$ cat src/rtl/mem_cmdq_pkg.sv
// Shared types for the memory command queue: command record, FSM states and opcode constants.
// The address width widens to 5 bits when CMDQ_ADDR_CHK_EN is defined so out-of-range addresses are expressible.
package mem_cmdq_pkg;

  localparam int CMDQ_WIDTH = 8;
  localparam int CMDQ_DEPTH = 16;
`ifdef CMDQ_ADDR_CHK_EN
  localparam int CMDQ_ADDR_WIDTH = 5;
`else
  localparam int CMDQ_ADDR_WIDTH = 4;
`endif

  localparam logic WR = 1'b1;
  localparam logic RD = 1'b0;

  typedef struct packed {
    logic                       wr_rd;
    logic [CMDQ_ADDR_WIDTH-1:0] addr;
    logic [CMDQ_WIDTH-1:0]      wdata;
  } cmd_t;

  typedef enum logic [1:0] {
    IDLE  = 2'd0,
    ISSUE = 2'd1,
    RESP  = 2'd2
  } cmdq_state_e;

  function automatic logic addr_in_range(input logic [CMDQ_ADDR_WIDTH-1:0] a,
                                         input int unsigned depth);
    return 32'(a) < depth;
  endfunction

endpackage

$ cat src/rtl/mem_cmd_fifo.sv
// Synchronous command FIFO; pointers carry one extra wrap bit so full and empty are distinguishable.
// The head entry is presented combinationally so a pop and its data land in the same cycle.
module mem_cmd_fifo
  import mem_cmdq_pkg::*;
#(
  parameter int FIFO_DEPTH = 4
) (
  input  logic                          clk,
  input  logic                          rst,
  input  logic                          push_i,
  input  cmd_t                          push_cmd_i,
  input  logic                          pop_i,
  output cmd_t                          head_o,
  output logic                          full_o,
  output logic                          empty_o,
  output logic [$clog2(FIFO_DEPTH):0]   fill_o
);

  localparam int PW = $clog2(FIFO_DEPTH);

  cmd_t          mem_q [FIFO_DEPTH];
  logic [PW:0]   wr_ptr_q;
  logic [PW:0]   rd_ptr_q;
  logic          do_push;
  logic          do_pop;

  assign full_o  = (wr_ptr_q[PW] != rd_ptr_q[PW]) &&
                   (wr_ptr_q[PW-1:0] == rd_ptr_q[PW-1:0]);
  assign empty_o = (wr_ptr_q == rd_ptr_q);
  assign fill_o  = wr_ptr_q - rd_ptr_q;
  assign head_o  = mem_q[rd_ptr_q[PW-1:0]];

  assign do_push = push_i && !full_o;
  assign do_pop  = pop_i && !empty_o;

  always_ff @(posedge clk or posedge rst) begin
    if (rst) begin
      wr_ptr_q <= '0;
      rd_ptr_q <= '0;
    end else begin
      if (do_push) wr_ptr_q <= wr_ptr_q + 1'b1;
      if (do_pop)  rd_ptr_q <= rd_ptr_q + 1'b1;
    end
  end

  // Storage needs no reset: an entry is only read after it has been written.
  always_ff @(posedge clk) begin
    if (do_push) mem_q[wr_ptr_q[PW-1:0]] <= push_cmd_i;
  end

endmodule

$ cat src/rtl/mem_cmd_queue.sv
// Command queue in front of the memory: buffers producer commands, issues them one at a time, returns read data.
// Define CMDQ_ADDR_CHK_EN to reject commands whose address is >= DEPTH (bad reads answer with r_err=1).
module mem_cmd_queue
  import mem_cmdq_pkg::*;
#(
  parameter int WIDTH      = CMDQ_WIDTH,
  parameter int DEPTH      = CMDQ_DEPTH,
  parameter int ADDR_WIDTH = CMDQ_ADDR_WIDTH,
  parameter int FIFO_DEPTH = 4
) (
  input  logic                          clk,
  input  logic                          res,
  input  logic                          s_valid,
  output logic                          s_ready,
  input  logic                          s_wr_rd,
  input  logic [ADDR_WIDTH-1:0]         s_addr,
  input  logic [WIDTH-1:0]              s_wdata,
  output logic                          m_valid,
  input  logic                          m_ready,
  output logic                          m_wr_rd,
  output logic [ADDR_WIDTH-1:0]         m_addr,
  output logic [WIDTH-1:0]              m_wdata,
  input  logic [WIDTH-1:0]              m_rdata,
  output logic                          r_valid,
  input  logic                          r_ready,
  output logic [WIDTH-1:0]              r_data,
  output logic                          r_err,
  output logic [$clog2(FIFO_DEPTH):0]   fill
);

`ifdef CMDQ_ADDR_CHK_EN
  localparam logic ADDR_CHK = 1'b1;
`else
  localparam logic ADDR_CHK = 1'b0;
`endif

  // Valid/ready: a transfer happens on every rising edge where valid && ready; a source holds
  // valid and its payload stable until that edge, and ready may depend on nothing of the source.
  cmdq_state_e             state_q;
  cmd_t                    s_cmd;
  cmd_t                    head;
  logic                    push;
  logic                    pop;
  logic                    full;
  logic                    empty;
  logic                    head_bad;

  logic                    m_valid_q;
  logic                    m_wr_rd_q;
  logic [ADDR_WIDTH-1:0]   m_addr_q;
  logic [WIDTH-1:0]        m_wdata_q;
  logic                    r_valid_q;
  logic [WIDTH-1:0]        r_data_q;
  logic                    r_err_q;

  // No pop-dependent accept: a full queue refuses even if the head leaves this cycle.
  assign s_ready = !full && !res;
  assign push    = s_valid && s_ready;
  assign s_cmd   = '{wr_rd: s_wr_rd, addr: s_addr, wdata: s_wdata};
  assign pop     = (state_q == IDLE) && !empty;

  // Folds to constant 0 when the address check is compiled out, so r_err stays tied low.
  assign head_bad = ADDR_CHK && !addr_in_range(head.addr, DEPTH);

  mem_cmd_fifo #(
    .FIFO_DEPTH (FIFO_DEPTH)
  ) u_fifo (
    .clk        (clk),
    .rst        (res),
    .push_i     (push),
    .push_cmd_i (s_cmd),
    .pop_i      (pop),
    .head_o     (head),
    .full_o     (full),
    .empty_o    (empty),
    .fill_o     (fill)
  );

  always_ff @(posedge clk or posedge res) begin
    if (res) begin
      state_q   <= IDLE;
      m_valid_q <= 1'b0;
      m_wr_rd_q <= 1'b0;
      m_addr_q  <= '0;
      m_wdata_q <= '0;
      r_valid_q <= 1'b0;
      r_data_q  <= '0;
      r_err_q   <= 1'b0;
    end else begin
      case (state_q)
        IDLE: begin
          if (!empty) begin
            if (head_bad) begin
              // Bad writes vanish; bad reads still owe the producer a response.
              if (head.wr_rd == RD) begin
                r_valid_q <= 1'b1;
                r_data_q  <= '0;
                r_err_q   <= 1'b1;
                state_q   <= RESP;
              end
            end else begin
              m_valid_q <= 1'b1;
              m_wr_rd_q <= head.wr_rd;
              m_addr_q  <= head.addr;
              m_wdata_q <= head.wdata;
              state_q   <= ISSUE;
            end
          end
        end
        ISSUE: begin
          if (m_ready) begin
            m_valid_q <= 1'b0;
            if (m_wr_rd_q == RD) begin
              r_valid_q <= 1'b1;
              r_data_q  <= m_rdata;
              r_err_q   <= 1'b0;
              state_q   <= RESP;
            end else begin
              state_q   <= IDLE;
            end
          end
        end
        RESP: begin
          // Blocking here keeps read responses in command order.
          if (r_ready) begin
            r_valid_q <= 1'b0;
            state_q   <= IDLE;
          end
        end
        default: state_q <= IDLE;
      endcase
    end
  end

  assign m_valid = m_valid_q;
  assign m_wr_rd = m_wr_rd_q;
  assign m_addr  = m_addr_q;
  assign m_wdata = m_wdata_q;
  assign r_valid = r_valid_q;
  assign r_data  = r_data_q;
  assign r_err   = r_err_q;

endmodule
$ cat config.mk
export PLATFORM = ihp-sg13g2
export DESIGN_NAME = mem_cmd_queue
export DESIGN_NICKNAME = d
export VERILOG_FILES = /design/src/rtl/mem_cmdq_pkg.sv /design/src/rtl/mem_cmd_fifo.sv /design/src/rtl/mem_cmd_queue.sv
export SDC_FILE = /design/constraint.sdc
export NUM_CORES = 1
export LEC_CHECK = 0
export ABC_AREA = 1
export ABC_CLOCK_PERIOD_IN_PS = 3300
export BUFFER_PORTS_ARGS = -buffer_cell sg13g2_buf_4
export CAP_MARGIN = 20
export CORE_AREA = 35 35 142 145
export CTS_BUF_LIST = sg13g2_buf_2
export CTS_CLUSTER_DIAMETER = 150
export DETAILED_ROUTE_END_ITERATION = 12
export DIE_AREA = 0 0 177 180
export MAX_ROUTING_LAYER = Metal4
export PLACE_DENSITY = 0.84
export SLEW_MARGIN = 20
export SYNTH_ARGS = -nofsm -noshare
export SYNTH_HDL_FRONTEND = slang
export SYNTH_SLANG_ARGS = --single-unit
$ cat constraint.sdc
create_clock -name clk -period 3.3 [get_ports clk]
set_input_delay 0.66 -clock clk [delete_from_list [all_inputs] [get_ports clk]]
set_output_delay 0.66 -clock clk [all_outputs]
set_load 0.05 [all_outputs]
==> results.yml, run 1 <==
grt:
  antenna_found_initial: 0
  grt-ovfl-total: 0
  grt_max_degree: 17
  grt_pass1_wl_mm: 21.3
  grt_pass1_vias: 3214
  grt_usage: 0.0804
outcome:
  violations: "max-fanout violations"
  status: "complete, but fails checks"
power_and_ir_drop:
  ir_worst_vdd_uv: 7170
  total_power_mw: 3.97
  p_leak_nw: 232
  powerDensity_nw_per_um2: 480
placed_design:
  placed_area_um2: 8050
  numPortBuffers: 52
  place_ws_ps: 1340
  gp_congestion: 0.641
  dp_hpwl_mm: 11.0
sta:
  hold_viol: 0
  drv_fanout: 1
  finalSetupViolations: 0
  rsz0062_at_grt: "no"
  post-route-period-util: 0.622
  maxSlewViolCount: 0
  fin_crit_ps: 2050
  clock_skew_ps: 10.9
  setup_ws_ps: 1250
  fin_tns_setup_ps: 0
  relSlewSlack: 0.814
  max_freq_ghz: 0.487
  tightest_slew_ps: 466
route:
  wl_metal4_um: 321
  wl_per_cell_um: 24.7
  drc: 0
  wl_metal3_mm: 6.50
  vias_per_cell: 5.68
  drt_iter0_drc: 158
  ant_nets: 0
  wl_mm: 13.7
  via_count: 3139
  wl_metal2_mm: 6.83
  firstDrtPassIters: 4
critical_path:
  ff2ff_path_depth: 10
  crit_fanout: 8
  crit_start: "u_fifo.rd_ptr_q[0]$_DFFE_PP0P_"
  crit_end: "s_ready"
  startpoint_type: "flop"
  end_kind: "output port"
  critPathKind: "reg2out"
  cp.arrival_ps: 1390
  regToRegEndpoint: "u_fifo.mem_q[0][6]$_DFFE_PP_"
  timing.critical_path.required_ps: 2640
  reg2reg_slack_ps: 1340
  r2r-start: "u_fifo.rd_ptr_q[0]$_DFFE_PP0P_"
clocking:
  cts_sinks: 83
  htreeDepth: 4
  numCtsBuffers: 17
  cts_hold_buf: 0
  clk_pin_slew_ps: 70
  cts_resized: 0
  root_buffer: "buf_2"
  clk_latency_ps: 340
  clockBufferDepth: 2
  tritoncts: "built"
  postCtsSetupRepairBufs: 0
floorplan:
  initial_core_util: 0.621
  die_w_um: 177
  die-area_um2: 31900
  pin_count: 54
  num_rows: 28
  nWellTaps: 0
  core_area_um2: 11300
  die_h_um: 180
synthesis:
  ys_ff_latch: 83
  ys_warn_count: 1
  synth_cell_type_count: 21
  synth_area_um2: 7010
  syn_inst: 413
  avgSynthCellArea_um2: 17.0
  yosysSeqAreaShare: 0.580
finish:
  antenna_cells: 0
  final_common_cell: "nand2_1"
  drive_gt1_frac: 0.125
  final_cell_mix: "nand2_1 (125), dfrbpq_1 (83), nand3_1 (56), buf_4 (52), tiehi (52)"
  post-route-cell-area_um2: 8270
  synthToLayoutAreaGrowth_pct: 18.0
  nNetsFinal: 568
min_path:
  hold_start: "u_fifo.mem_q[2][5]$_DFFE_PP_"
  holdCritPathClass: "reg2reg"
run:
  cap_violations: 0
## Yosys cell counts
cell type  count  share of area
a21oi_1        1         0.0013
a221oi_1      13          0.027
buf_1         12          0.012
buf_2          4         0.0052
buf_4          7          0.014
buf_8          5          0.017
dfrbpq_1      83           0.58
inv_1         11         0.0085
mux2_1         8          0.021
nand2_1      125           0.13
nand2b_1       2         0.0026
nand3_1       56          0.072
nand4_1        4         0.0062
nor2_1        35          0.036
nor2b_1        5         0.0065
nor3_1        14          0.018
o21ai_1       18          0.023
tiehi          1         0.0010
tielo          1         0.0010
xnor2_1        5          0.010
xor2_1         3         0.0062
## worst min path at each step
| stage | to | slack (ps) | depth (start not counted) |
|---|---|---|---|
| global placement | m_wdata[2]$_DFFE_PP0P_ | 280 | 2 |
| CTS | u_fifo.mem_q[3][9]$_DFFE_PP_ | 310 | 2 |
| finish | u_fifo.mem_q[2][5]$_DFFE_PP_ | 300 | 2 |
| global route | u_fifo.mem_q[3][4]$_DFFE_PP_ | 310 | 2 |
| detailed placement | u_fifo.mem_q[0][2]$_DFFE_PP_ | 290 | 2 |
| floorplan | u_fifo.rd_ptr_q[2]$_DFFE_PP0P_ | 270 | 1 |
## stage by stage
step / util / cells / hold slack (ps)
after CTS: 0.733 / 553 / 305
after global routing: 0.733 / 553 / 312
final: 0.733 / 553 / 304
after detailed placement: 0.713 / 523 / 285
after floorplan: - / 464 / 266
after global placement: 0.713 / 523 / 281
## cells by family (layout without fill, tap and decap cells)
family,after synthesis,after routing,share of synthesized area
flops,83,83,0.580
other cells,2,53,0.00207
compound gates,32,32,0.0515
xor+xnor,8,8,0.0166
mux,8,8,0.0207
buf+inv,39,128,0.0575
simple gates,241,241,0.272
## registers in the layout, indices dropped and copies added (netlist names)
name and count:
m_wr_rd 1, u_fifo.rd_ptr_q 3, u_fifo.wr_ptr_q 3, m_wdata 8, r_valid 1, r_data 8
m_addr 4, m_valid 1, state_q 2, u_fifo.mem_q 52
## critical path, stage by stage, from the launching register on
cell      delay (ps)
dfrbpq_1         230
buf_1            210
xnor2_1          200
nand2_1          130
nor2b_1          120
nor2_1            60
buf_4            110
## per-layer routing
metal,vias to the layer above,global-route usage,part of all wire
Metal1,1652,-,-
Metal3,67,0.0984,0.48
Metal2,1420,0.139,0.50
Metal5,-,-,0
Metal4,0,0,0.024
## where the power goes
group          switching, mW  internal (mW)
Clock                  0.224          0.112
Combinational          0.941          0.536
Sequential             0.164           1.99
Total                   1.33           2.64
## layout make-up
| cell class | count | area, um2 |
|---|---|---|
| tie cells | 53 | 385 |
| inverters | 11 | 59.9 |
| clock inverters | 13 | 70.8 |
| multi-input cells | 289 | 2530 |
| clock buffers | 17 | 154 |
| fillers | 519 | 3010 |
| repair buffers | 87 | 1010 |
| flip-flops and latches | 83 | 4070 |
Note: power is estimated with default switching activity, not from simulation.
==> run 2, diff against run 1 <==
- ABC_CLOCK_PERIOD_IN_PS: 3300 -> 1850
- CORE_AREA: 35 35 142 145 -> 35 35 151 154
- DIE_AREA: 0 0 177 180 -> 0 0 186 189
- PLACE_DENSITY: 0.84 -> 0.76
- clock period: 3.3 -> 1.85 ns (I/O delays scaled with it)
==> run 2 against run 1 <==
The flow still finishes with violations (max-fanout violations); count of clock-buffer cells in the layout did not move; critical path depth rose by 1; non-clock buffer count grew 5; sequential power grew 79%; largest power group unchanged; cell count increased by 0.90%; power up 78%; clock power grew 74%; largest cell class unchanged; hold slack worse by 100 ps; clock skew increased by 1.8 ps; critical endpoint is now fill[2]; die area up 10%; global-route usage shrank 0.70 points; via count down 1.8%.
==> results.yml, run 2 (synthesis gave the netlist of run 1 again) <==
clocking:
  postCtsSetupRepairBufs: 0
  cts_resized: 0
  clockBufferDepth: 2
  cts_hold_buf: 0
  cts_sinks: 83
  root_buffer: "buf_2"
  numCtsBuffers: 17
  clk_latency_ps: 340
  tritoncts: "built"
  clk_pin_slew_ps: 70
  htreeDepth: 4
grt:
  grt-ovfl-total: 0
  grt_usage: 0.0734
  grt_max_degree: 17
  grt_pass1_vias: 3300
  grt_pass1_wl_mm: 21.3
  gr-usage-metal3: 0.0900
  busiest_layer: "Metal2"
  use_metal2: 0.126
  antenna_found_initial: 0
  metal4_usage: 0
critical_path:
  crit_fanout: 8
  ff2ff_path_depth: 7
  cp.arrival_ps: 1280
  end_kind: "output port"
  reg2reg_slack_ps: 340
  regToRegEndpoint: "m_wdata[5]$_DFFE_PP0P_"
  startpoint_type: "flop"
  r2r-start: "u_fifo.wr_ptr_q[1]$_DFFE_PP0P_"
  timing.critical_path.required_ps: 1480
  critPathKind: "reg2out"
route:
  wl_per_cell_um: 24.2
  ant_nets: 0
  vias_per_cell: 5.53
  firstDrtPassIters: 4
  drt_iter0_drc: 136
  via_count: 3083
  drc: 0
  wl_mm: 13.5
sta:
  maxSlewViolCount: 0
  fin_tns_setup_ps: 0
  hold_viol: 0
  rsz0062_at_grt: "no"
  max_freq_ghz: 0.608
  relSlewSlack: 0.816
  drv_fanout: 1
  post-route-period-util: 0.890
  tightest_slew_ps: 462
  finalSetupViolations: 0
  clock_skew_ps: 12.7
  fin_crit_ps: 1650
placed_design:
  gp_congestion: 0.656
  placed_area_um2: 8080
  dp_hpwl_mm: 10.8
  numPortBuffers: 52
power_and_ir_drop:
  ir_worst_vdd_uv: 22600
  powerDensity_nw_per_um2: 850
  p_leak_nw: 342
outcome:
  violations: "max-fanout violations"
  status: "complete, but fails checks"
finish:
  antenna_cells: 0
  synthToLayoutAreaGrowth_pct: 18.7
  final_cell_mix: "nand2_1 (125), dfrbpq_1 (83), nand3_1 (56), buf_4 (52), tiehi (52)"
  nNetsFinal: 573
  drive_gt1_frac: 0.133
  largest_reg_flops: 52
  fillers: 672
  post-route-cell-area_um2: 8320
  final_common_cell: "nand2_1"
floorplan:
  pin_count: 54
  nWellTaps: 0
  die_w_um: 186
  die_h_um: 189
  num_rows: 30
  initial_core_util: 0.534
  die-area_um2: 35200
  core_area_um2: 13100
min_path:
  holdPathStages: 2
  worstHoldEndpoint: "state_q[0]$_DFFE_PP0P_"
  hold_start: "m_ready"
  holdCritPathClass: "in2reg"
run:
  cap_violations: 0
## run 2: cell types whose count changed in the layout (fill, tap and decap cells not counted)
cell    change
buf_2       +3
buf_1       +2
inv_1       -1
inv_2       +1
nor2_1      -1
nor2_2      +1
## run 2: through the flow
step,hold slack [ps],power (mW),utilization,instances,setup WS (ps)
after floorplan,266,5.67,-,464,260
after global placement,277,6.48,0.616,528,402
after detailed placement,284,6.55,0.616,528,355
after CTS,183,7.12,0.633,558,31.2
after global routing,153,7.49,0.634,558,43.6
final,203,7.07,0.634,558,204
## run 2: critical path: stages, from the launching register on
cell and delay, ps:
dfrbpq_1 250, buf_2 130, inv_2 90, nor2_2 90
nor2b_1 50, a21oi_1 80, xor2_1 120, buf_4 150
## run 2: area by class of cell
cell class	instances	area (um2)	area share
clock buffer	17	154	0.0185
clock inverter	13	70.8	0.00851
inverter	11	61.7	0.00742
multi-input combinational	289	2530	0.304
sequential	83	4070	0.489
tie	53	385	0.0462
timing repair buffer	92	1050	0.126
## run 2: worst max-delay path by stage
stage / startpoint / end / slack, ps / depth (start not counted)
5_1_grt: u_fifo.rd_ptr_q[0]$_DFFE_PP0P_ / fill[2] / 40 / 7
6_report: u_fifo.rd_ptr_q[0]$_DFFE_PP0P_ / fill[2] / 200 / 7
2_1_floorplan: res / u_fifo.mem_q[1][0]$_DFFE_PP_ / 260 / 5
3_5_place_dp: res / m_wdata[4]$_DFFE_PP0P_ / 350 / 5
3_3_place_gp: res / m_wdata[4]$_DFFE_PP0P_ / 400 / 5
4_1_cts: u_fifo.rd_ptr_q[0]$_DFFE_PP0P_ / fill[2] / 30 / 7
## run 2: where the power goes
part           switching (mW)  internal (mW)
clock                   0.388          0.200
combinational            1.66          0.973
sequential              0.296           3.55
## run 2: metal layers
layer	part of all wire	routed length [um]	vias to the layer above
Metal1	-	-	1657
Metal3	0.46	6190	64
Metal5	0	0	-
Metal2	0.52	6970	1362
Metal4	0.025	343	0
